===== src/rtl/iter_shift_pkg.sv =====
// Shared encodings and default widths for the iterative one-bit-per-cycle shifter.
package iter_shift_pkg;

  localparam int DEFAULT_DATA_W  = 32;
  localparam int DEFAULT_REG_AW  = 5;
  localparam int DEFAULT_SHAMT_W = 5;

  localparam logic [1:0] OP_SHLL = 2'b00;
  localparam logic [1:0] OP_SHRL = 2'b01;
  localparam logic [1:0] OP_SHRA = 2'b10;
  localparam logic [1:0] OP_PASS = 2'b11;

  typedef enum logic [1:0] {
    IDLE  = 2'd0,
    SHIFT = 2'd1,
    WB    = 2'd2
  } state_t;

endpackage


===== src/rtl/iter_shift_step.sv =====
// Combinational single-bit shift of a word; op selects left, logical right or arithmetic right.
module iter_shift_step
  import iter_shift_pkg::*;
#(
  parameter int DATA_W = DEFAULT_DATA_W
) (
  input  logic [DATA_W-1:0] data,
  input  logic [1:0]        op,
  output logic [DATA_W-1:0] result
);

  always_comb begin
    result = data;
    case (op)
      OP_SHLL: result = {data[DATA_W-2:0], 1'b0};
      OP_SHRL: result = {1'b0, data[DATA_W-1:1]};
      OP_SHRA: result = {data[DATA_W-1], data[DATA_W-1:1]};
      default: result = data;
    endcase
  end

endmodule


===== src/rtl/iter_shift_unit.sv =====
// Multi-cycle shifter feeding the register-file write port; shifts one bit per clock
// and presents the result for exactly one write-back cycle.
module iter_shift_unit
  import iter_shift_pkg::*;
#(
  parameter int DATA_W  = DEFAULT_DATA_W,
  parameter int REG_AW  = DEFAULT_REG_AW,
  parameter int SHAMT_W = DEFAULT_SHAMT_W
) (
  input  logic               clk,
  input  logic               rst,
  input  logic               start,
  input  logic [1:0]         op,
  input  logic [DATA_W-1:0]  src_val,
  input  logic               amt_sel,
  input  logic [SHAMT_W-1:0] imm_amt,
  input  logic [DATA_W-1:0]  reg_amt,
  input  logic [REG_AW-1:0]  dest_addr,
  output logic               busy,
  output logic               done,
  output logic               wr_en,
  output logic [REG_AW-1:0]  wr_addr,
  output logic [DATA_W-1:0]  wr_data
);

  // Handshake: start is a request pulse honoured only in IDLE; there is no ready
  // signal, so the issuer must watch busy. The result is valid exactly while wr_en=1.

  state_t             state;
  logic [SHAMT_W-1:0] count;
  logic [DATA_W-1:0]  data_q;
  logic [1:0]         op_q;
  logic [REG_AW-1:0]  dest_q;
  logic [SHAMT_W-1:0] start_amt;
  logic [DATA_W-1:0]  step_out;

  // Only the low SHAMT_W bits of the register amount carry meaning.
  logic unused_reg_amt_hi;
  assign unused_reg_amt_hi = ^reg_amt[DATA_W-1:SHAMT_W];

  always_comb begin
    start_amt = amt_sel ? reg_amt[SHAMT_W-1:0] : imm_amt;
    if (op == OP_PASS) start_amt = '0;
  end

  iter_shift_step #(
    .DATA_W(DATA_W)
  ) u_step (
    .data  (data_q),
    .op    (op_q),
    .result(step_out)
  );

  always_ff @(posedge clk) begin
    if (!rst) begin
      state  <= IDLE;
      count  <= '0;
      data_q <= '0;
      op_q   <= OP_SHLL;
      dest_q <= '0;
    end else begin
      case (state)
        IDLE: begin
          if (start) begin
            data_q <= src_val;
            op_q   <= op;
            dest_q <= dest_addr;
            count  <= start_amt;
            state  <= (start_amt == '0) ? WB : SHIFT;
          end
        end
        SHIFT: begin
          data_q <= step_out;
          count  <= count - 1'b1;
          if (count == SHAMT_W'(1)) state <= WB;
        end
        WB:      state <= IDLE;
        default: state <= IDLE;
      endcase
    end
  end

  // Write port is driven straight from state and the latched registers, so it
  // holds steady for the whole WB cycle and keeps its last values in IDLE.
  assign busy    = (state != IDLE);
  assign wr_en   = (state == WB);
  assign done    = wr_en;
  assign wr_addr = dest_q;
  assign wr_data = data_q;

endmodule


===== config.mk =====
export PLATFORM = asap7
export DESIGN_NAME = iter_shift_unit
export DESIGN_NICKNAME = d
export VERILOG_FILES = /design/src/rtl/iter_shift_pkg.sv /design/src/rtl/iter_shift_step.sv /design/src/rtl/iter_shift_unit.sv
export SDC_FILE = /design/constraint.sdc
export NUM_CORES = 1
export LEC_CHECK = 0
export BUFFER_PORTS_ARGS = -buffer_cell BUFx2_ASAP7_75t_R
export CORE_ASPECT_RATIO = 1.2
export CORE_MARGIN = 1
export CORE_UTILIZATION = 54
export CORNER = TC
export DETAILED_ROUTE_END_ITERATION = 8
export GPL_ROUTABILITY_DRIVEN = 0
export PLACE_DENSITY_LB_ADDON = 0.25
export SYNTH_ARGS = -nofsm -noshare
export SYNTH_HDL_FRONTEND = slang
export SYNTH_HIERARCHICAL = 1
export SYNTH_MINIMUM_KEEP_SIZE = 0
export SYNTH_SLANG_ARGS = --single-unit

===== constraint.sdc =====
# times in ps, capacitances in fF
create_clock -name clk -period 280 [get_ports clk]
set_input_delay 42 -clock clk [delete_from_list [all_inputs] [get_ports clk]]
set_output_delay 42 -clock clk [all_outputs]
set_load 0.5 [all_outputs]

==> results by group, run 1 <==
Outcome
  – Outcome: finished clean

Final layout
  – Area Growth Syn to Fin: 14.2%
  – Layout Cells excl Fill: 617
  – Fillers: approximately 570
  – Nets: between 600 and 700
  – Commonest non-fill, non-tap cell in the layout: BUFx2
  – Util after Layout: 63.0%
  – Multi-input combinational cell area: 32.1 um^2
  – Reg area: roughly 13 um^2
  – Ant. Diodes: 0
  – Most frequent cells in the layout: BUFx2, OA211x2, AO21x1, INVx1, DFFHQNx1
  – Share of layout cells above drive strength 1: between 50% and 60%

STA
  – Post-Route Setup TNS: 0 ps
  – Minimum clock period: approximately 270 ps
  – Slew headroom: about 73%
  – Worst hold slack: between 20 and 30 ps
  – # setup viols final: 0
  – Period utilization: between 90% and 100%
  – Final Max Tran Viols: 0
  – Fmax: ~3.7 GHz
  – Final Hold Fails: 0
  – Slew @ Worst Pin: 86.4 ps
  – Clock skew: about 4.7 ps
  – RSZ-0062 raised after global routing: false

Min path
  – HP Class: input pin to flop
  – Worst hold path depth: 3

Die
  – Die span in y: about 13 um
  – # IOs: 120
  – Chip width: roughly 11 um
  – Cell row count: 39
  – Die footprint: 139 um^2
  – Starting density of the core: approximately 55%
  – Core Area: around 94 um^2

Routing
  – M2 WL: between 400 and 500 um
  – # DRC: 0
  – Total Wirelength: 1.09 mm
  – Via count: approximately 4400
  – DR iter-0 viols: a little over 100
  – Antenna-violating nets left: 0
  – DRT Pass-1 Iters: 4
  – Via density per instance: just over 7
  – WL M3: between 500 and 600 um
  – Routed length on M4: ~100 um
  – Routed WL per cell: around 1.8 um

Worst setup path
  – CP endpoint kind: flop
  – CP Launch Point: op_q[1]$_SDFFE_PN0P_
  – Crit path DAT: roughly 330 ps
  – Worst R2R Start: op_q[1]$_SDFFE_PN0P_
  – Worst EP required: ~340 ps
  – Critical Path Sink: wr_data[13]$_SDFFE_PN0P_
  – Kind of critical path: flop to flop
  – FF-to-FF setup slack: 11 ps
  – Max FO, Critical Path: 20
  – Worst reg2reg path depth: 8
  – Worst setup SP type: flop
  – Reg2Reg Capture Point: wr_data[13]$_SDFFE_PN0P_

Synthesis
  – Post-synthesis adder-cell area fraction: 0%
  – Synth top area cells: DFFHQNx1, OA211x2, AO21x1
  – Cell Area, Synth: 51.8 um^2
  – Simple-gate share of the synthesized area: 23.7%
  – Cell taking the most area after synthesis: DFFHQNx1
  – Mapped Nets: roughly 540
  – FF+latch count, synth: 46
  – Syn_area_per_cell: between 0.1 and 0.15 um^2
  – Xor and xnor area share after synthesis: 0%
  – Synthesized netlist cell count: 464
  – Yosys Warn Count: 33
  – Compound-cell area share of the yosys netlist: 38.2%
  – Yosys top cell area share: between 20% and 30%
  – Post-synthesis cell type count: 28
  – Post-synthesis sequential area ratio: 25.9%
  – Largest family of logic cells by synthesized area: compound AO/OA/AOI/OAI gates

Power and ir drop
  – LEAKAGE: around 52 nW
  – Pwr Total: 0.000712 W
  – Maximum vdd drop: 3.05 mV
  – Power Dens Cells: about 12000 nW/um^2

CTS
  – Post-CTS setup buffer count: 0
  – CTS tree: done
  – PostCTS Resize Cnt: 0
  – Root buf cell: BUFx2
  – CTS max path bufs: 2
  – H-tree levels: 2
  – Sink Count: 46
  – Clock slew at reported path FFs: approximately 41 ps
  – Number of buffers created by CTS: 5
  – Clock Latency Late Sink: about 56 ps
  – Post-CTS Hold Fix Bufs: 0

Global routing
  – First-pass GRT wire length: about 1.8 mm
  – Vias in the first global route: 4225
  – GRT Total Usage: 9.58%
  – Gr ovfl total: 0
  – Largest net degree at the start of global routing: 42

Placement
  – PortBufs: 92
  – DPL Wire Length: between 800 and 900 um
  – Placed cells: between 600 and 700

Run
  – Max-cap violations: 0
==> cell families after synthesis <==
family | count (synthesis)
AOI/OAI and AO/OA | 188
and+or+nand+nor | 138
buffers and inverters | 92
DFF | 46
==> synthesized netlist by cell type (all sizes together) <==
master   n
AND4     2
NAND2   37
AOI22    1
DFFHQN  46
OR2     35
AND2    14
INV     51
AO221    1
OA211   70
AO21    75
OR5      2
OAI21    1
AOI221   1
AND5     1
AND3    39
OA21    33
AOI21    3
OR3      8
BUF     41
AO32     2
OAI22    1
==> stage by stage <==
step	setup WS [ps]	area [um^2]
after global routing	6.12	59.1
after floorplan	19.4	51.8
after detailed placement	17.1	58.6
after CTS	12.3	59.1
after global placement	19.0	58.6
final	10.6	59.1
==> worst max-delay path, stage by stage, from the launching register on <==
cell	delay, ps
DFFHQNx1	57
INVx1	22
BUFx6f	31
OR2x2	28
OA211x2	35
AO21x2	25
AND3x1	17
AO21x1	22
OA211x2	31
==> state kept, by name, summed over array words and instances, names as in the netlist <==
signal / count
count: 5
op_q: 2
state: 2
wr_addr: 5
wr_data: 32
==> area by class of cell <==
type | instances | area share (%)
clock buffers | 7 | 0.863
repair buffers | 109 | 14.5
flip-flops and latches | 46 | 22.7
inverters | 51 | 3.90
well taps | 78 | 3.85
multi-input cells | 326 | 54.2
==> worst min path at each step <==
stage	from	to
finish	src_val[27]	wr_data[27]$_SDFFE_PN0P_
global route	src_val[27]	wr_data[27]$_SDFFE_PN0P_
CTS	src_val[27]	wr_data[27]$_SDFFE_PN0P_
detailed placement	count[3]$_SDFFE_PN0P_	count[3]$_SDFFE_PN0P_
global placement	count[3]$_SDFFE_PN0P_	count[3]$_SDFFE_PN0P_
floorplan	count[3]$_SDFFE_PN0P_	count[3]$_SDFFE_PN0P_
==> routing by layer <==
metal / GRT usage, % / share of wire (%)
M7: 0 / 0
M6: 0 / 0
M5: 2.52 / 3.1
M4: 3.54 / 9.2
M3: 20.8 / 51
M2: 19.5 / 37
==> report_power, final <==
group	leakage [nW]	switching [W]	internal (W)	total [W]
combinational	41.4	0.000164	0.000207	0.000371
clock	0.477	0.0000618	0.0000253	0.0000871
sequential	10.4	0.0000195	0.000235	0.000254
total	52.3	0.000245	0.000467	0.000712
Power figures use the tool's default switching activity.
==> inputs of run 2 (changes only) <==
--- a/config.mk
+++ b/config.mk
@@ -12,6 +12,7 @@
 export CORNER = TC
 export DETAILED_ROUTE_END_ITERATION = 8
 export GPL_ROUTABILITY_DRIVEN = 0
+export MAX_ROUTING_LAYER = M5
 export PLACE_DENSITY_LB_ADDON = 0.25
 export SYNTH_ARGS = -nofsm -noshare
 export SYNTH_HDL_FRONTEND = slang
==> run 2 against run 1 <==
Effect of this change:
- critical path depth unchanged
- global-route usage grew 3.0 points
- critical path type unchanged
- die area stayed put
- clock power grew 18%
- worst setup slack gained 0.20 ps
- flip-flop and latch count unchanged
- non-clock buffer count down 1
- clock skew is 0.62 ps higher
==> results by group, run 2 (synthesized netlist as in run 1, its figures left out) <==
Outcome
  – Outcome: finished clean

STA
  – Period utilization: between 90% and 100%
  – Post-Route Setup TNS: 0 ps
  – # setup viols final: 0
  – Clock skew: 5.36 ps
  – Minimum clock period: 269 ps
  – Final Hold Fails: 0
  – Slew headroom: between 70% and 80%
  – Slew @ Worst Pin: about 83 ps
  – RSZ-0062 raised after global routing: false
  – Final Max Tran Viols: 0
  – Fmax: ~3.7 GHz

Die
  – Die span in y: roughly 13 um
  – Die footprint: between 100 and 150 um^2
  – # IOs: between 100 and 150
  – Cell row count: 39
  – Core Area: ~94 um^2
  – Chip width: 10.9 um
  – Starting density of the core: between 50% and 60%

Power and ir drop
  – Clock network power share: 14.1%
  – Internal power: 0.000480 W
  – Pwr Total: 0.000728 W
  – P_sw: approximately 0.00025 W
  – Maximum vdd drop: 3.68 mV
  – Power Dens Cells: 12300 nW/um^2
  – Reg power frac: about a third
  – LEAKAGE: between 50 and 60 nW
  – Comb pwr share: roughly half
  – Switch share: about a third

Routing
  – # DRC: 0
  – Total Wirelength: roughly 1.1 mm
  – Routed length on M4: around 88 um
  – Antenna-violating nets left: 0
  – M2 WL: a little over 400 um
  – WL M3: around 540 um
  – DRT Pass-1 Iters: 4
  – Routed WL per cell: 1.76 um
  – Via density per instance: about 7
  – Via count: ~4300
  – DR iter-0 viols: 108
  – Highest routed metal layer: M5

Final layout
  – Ant. Diodes: 0
  – Reg area: around 13 um^2
  – Most frequent cells in the layout: BUFx2, OA211x2, AO21x1, INVx1, DFFHQNx1
  – Share of layout cells above drive strength 1: between 50% and 60%
  – Util after Layout: 63.3%
  – Multi-input combinational cell area: approximately 32 um^2
  – Max FFs per register: 32
  – Commonest non-fill, non-tap cell in the layout: BUFx2
  – Fillers: 550
  – Post-route design area: between 50 and 60 um^2
  – Nets: 618
  – Area Growth Syn to Fin: 14.7%

Placement
  – PortBufs: about 90
  – Post-DP Area: slightly below 60 um^2
  – DPL Wire Length: around 810 um

Run
  – Max-cap violations: 0

CTS
  – Number of buffers created by CTS: 5
  – Post-CTS Hold Fix Bufs: 0
  – Post-CTS setup buffer count: 0
  – H-tree levels: 2
  – CTS max path bufs: 2
  – Root buf cell: BUFx2
  – CTS tree: done
  – PostCTS Resize Cnt: 0
  – Clock Latency Late Sink: 57 ps
  – Sink Count: 46
  – Clock slew at reported path FFs: around 43 ps

Worst setup path
  – Worst-path cell chain: INVx1 -> BUFx6f -> OR2x2 -> OA211x2 -> AO21x2 -> AND3x1 -> AO21x1 -> OA211x2
  – Most frequent CP cell: OA211x2
  – Max stage delay on crit path: 57 ps
  – Worst setup SP type: flop
  – Max FO, Critical Path: 20
  – Kind of critical path: flop to flop
  – Worst EP required: between 300 and 400 ps
  – Slowest CP cell: DFFHQNx1
  – FF-to-FF setup slack: between 10 and 15 ps
  – CP endpoint kind: flop
  – Crit path DAT: between 300 and 400 ps

Min path
  – HP Class: input pin to flop

Global routing
  – Gr ovfl total: 0
  – Vias in the first global route: 4254
  – First-pass GRT wire length: about 1.8 mm
  – Largest net degree at the start of global routing: 66
  – GRT Total Usage: roughly an eighth
run 2: area by class of cell:
class	instances	share of cell area (%)
multi-input combinational	326	54.0
sequential	46	22.6
timing repair buffer	108	14.5
inverter	51	3.88
tap	78	3.83
clock buffer	8	1.20
run 2: power by group through the flow:
stage	logic [W]	registers [W]	clock network, W
after floorplan	0.000318	0.000262	0
after CTS	0.000371	0.000254	0.000104
after global routing	0.000390	0.000256	0.000109
final	0.000371	0.000254	0.000103
after global placement	0.000366	0.000263	0
after detailed placement	0.000370	0.000263	0
run 2: stage by stage:
stage | hold WS (ps) | std cells | worst slack, ps
after floorplan | 58.6 | 464 | 19.4
after global placement | 61.2 | 609 | 18.2
after detailed placement | 61.3 | 609 | 15.2
after CTS | 26.5 | 617 | 12.4
after global routing | 23.5 | 617 | 3.54
final | 28.1 | 617 | 10.8
run 2: worst max-delay path, delay by kind of cell, from the launching register on:
family	cells	cell delay, ps
AOI/OAI and AO/OA	4	113
buffers and inverters	2	53
DFF	1	57
and+or+nand+nor	2	44
run 2: worst paths after layout:
path                          from                        to  cells after the start
min reg2reg  count[3]$_SDFFE_PN0P_     count[3]$_SDFFE_PN0P_                      1
max           op_q[1]$_SDFFE_PN0P_  wr_data[12]$_SDFFE_PN0P_                      8
max reg2reg   op_q[1]$_SDFFE_PN0P_  wr_data[12]$_SDFFE_PN0P_                      8
min                    src_val[15]  wr_data[15]$_SDFFE_PN0P_                      3
run 2: metal layers:
metal / vias to the layer above / GRT usage, %
M2: 2284 / 20.5
M5: 0 / 2.63
M7: - / -
M4: 45 / 3.03
M1: 1775 / -
M6: 0 / -
M3: 233 / 20.5
==> inputs of run 3 (changes only) <==
--- a/config.mk
+++ b/config.mk
@@ -13,7 +13,7 @@
 export DETAILED_ROUTE_END_ITERATION = 8
 export GPL_ROUTABILITY_DRIVEN = 0
 export MAX_ROUTING_LAYER = M5
-export PLACE_DENSITY_LB_ADDON = 0.25
+export PLACE_DENSITY = 0.86
 export SYNTH_ARGS = -nofsm -noshare
 export SYNTH_HDL_FRONTEND = slang
 export SYNTH_HIERARCHICAL = 1
==> run 3 against run 2 <==
Effect of this change:
- utilization is 0.078 points lower
- critical path depth is 2 lower
- global-route usage hardly changed
- die area stayed put
- combinational power hardly changed
- worst setup slack worse by 8.7 ps
- design area is 0.12% lower
- register-to-register slack worse by 9 ps
- worst hold slack worse by 1.2 ps
- highest routed layer unchanged
==> results by group, run 3 (synthesized netlist as in run 1, its figures left out) <==
Routing
  – DR iter-0 viols: 84
  – # DRC: 0
  – Total Wirelength: 1.09 mm
  – DRT Pass-1 Iters: 4
  – Antenna-violating nets left: 0
  – Via count: 4384
  – Via density per instance: just over 7
  – Routed WL per cell: around 1.8 um

Min path
  – HP Class: input pin to flop
  – Worst hold path depth: 3

Final layout
  – Most frequent cells in the layout: BUFx2, OA211x2, AO21x1, INVx1, DFFHQNx1
  – Commonest non-fill, non-tap cell in the layout: BUFx2
  – Nets: about 600
  – Ant. Diodes: 0
  – Share of layout cells above drive strength 1: 55.3%
  – Post-route design area: around 59 um^2
  – Max FFs per register: 32
  – Area Growth Syn to Fin: 14.6%

Die
  – Starting density of the core: between 50 and 60%
  – Cell row count: 39
  – Core Area: 93.8 um^2
  – Chip width: between 10 and 15 um
  – Die span in y: 12.7 um
  – Die footprint: about 140 um^2
  – # IOs: between 100 and 150

Global routing
  – GRT Total Usage: between 10 and 15%
  – First-pass GRT wire length: around 1.8 mm
  – Gr ovfl total: 0
  – Largest net degree at the start of global routing: 66
  – Vias in the first global route: approximately 4200

Placement
  – Setup Slack @ Placement: roughly 16 ps
  – Post-DP Area: ~60 um^2
  – PortBufs: 92
  – DPL Wire Length: roughly 820 um

STA
  – # setup viols final: 0
  – Slew headroom: between 60% and 70%
  – RSZ-0062 raised after global routing: false
  – Minimum clock period: approximately 280 ps
  – Final Hold Fails: 0
  – Fmax: roughly 3.6 GHz
  – Final worst slack: 2.19 ps
  – Post-Route Setup TNS: 0 ps
  – Clock skew: around 6.3 ps
  – Final Max Tran Viols: 0
  – Slew @ Worst Pin: 118 ps
  – Period utilization: 99.2%
  – Worst hold slack: 26.9 ps

CTS
  – Number of buffers created by CTS: 5
  – Post-CTS setup buffer count: 0
  – H-tree levels: 2
  – CTS tree: done
  – CTS max path bufs: 2
  – Root buf cell: BUFx2
  – Post-CTS Hold Fix Bufs: 0
  – Clock Latency Late Sink: about 58 ps
  – PostCTS Resize Cnt: 0
  – Sink Count: 46
  – Clock slew at reported path FFs: ~44 ps

Worst setup path
  – Worst EP required: between 300 and 400 ps
  – Kind of critical path: flop to flop
  – Worst reg2reg path depth: 6
  – Worst setup SP type: flop
  – CP endpoint kind: flop
  – Max FO, Critical Path: 65
  – Crit path DAT: 323 ps

Run
  – Max-cap violations: 0

Power and ir drop
  – Reg power frac: about a third
  – Power Dens Cells: ~12000 nW/um^2
  – P_sw: around 0.00025 W
  – LEAKAGE: 52.7 nW
  – Internal power: approximately 0.00048 W
  – Clock network power share: 14.5%
  – Switch share: around 34%
  – Comb pwr share: about half
  – Maximum vdd drop: ~3.7 mV

Outcome
  – Outcome: finished clean
-- run 3: changes by cell type in the layout (fill, tap and decap cells not counted) --
cell / delta
BUFx10: +1
BUFx2: +1
BUFx3: +2
BUFx4f: -2
BUFx6f: -2
-- run 3: through the flow --
stage | util [%] | power [W] | instances
CTS | 63.2 | 0.000733 | 617
floorplan | - | 0.000580 | 464
global route | 63.2 | 0.000758 | 617
finish | 63.2 | 0.000732 | 617
global placement | 62.4 | 0.000627 | 609
detailed placement | 62.4 | 0.000632 | 609
-- run 3: critical path: stages (launching register included) --
cell and delay [ps]:
DFFHQNx1 68, BUFx3 30, INVx1 16, AO21x2 29, BUFx10 33, NAND2x1 28
OA211x2 31
-- run 3: path summary, 6_finish.rpt --
check                                      startpoint                        to  slack, ps
worst max-delay path            state[1]$_SDFFE_PN0P_   wr_data[9]$_SDFFE_PN0P_          2
worst min-delay path                      src_val[19]  wr_data[19]$_SDFFE_PN0P_         27
worst max register to register  state[1]$_SDFFE_PN0P_   wr_data[9]$_SDFFE_PN0P_          2
worst min register to register  count[3]$_SDFFE_PN0P_     count[3]$_SDFFE_PN0P_         61
-- run 3: layer usage --
layer / routed length, um / GRT usage [%] / share of wire, % / vias up
M4: 104 / 2.91 / 9.6 / 47
M6: 0 / - / 0 / 0
M7: 0 / - / 0 / -
M3: 548 / 20.4 / 50 / 281
M1: - / - / - / 1775
M5: 40 / 2.78 / 3.7 / 0
M2: 395 / 20.4 / 36 / 2281
-- run 3: power by group through the flow --
stage	Combinational [W]	Clock (W)	Sequential, W
after floorplan	0.000318	0	0.000262
after global placement	0.000365	0	0.000262
after detailed placement	0.000370	0	0.000263
after CTS	0.000371	0.000108	0.000254
after global routing	0.000389	0.000114	0.000256
final	0.000372	0.000106	0.000254
-- run 3: cell type report --
class	count	area, um^2
Clock buffer	8	0.758
Tap cell	78	2.27
Fill cell	541	34.5
Multi-Input combinational cell	326	32.1
Timing Repair Buffer	108	8.51
Inverter	51	2.30
Sequential cell	46	13.4
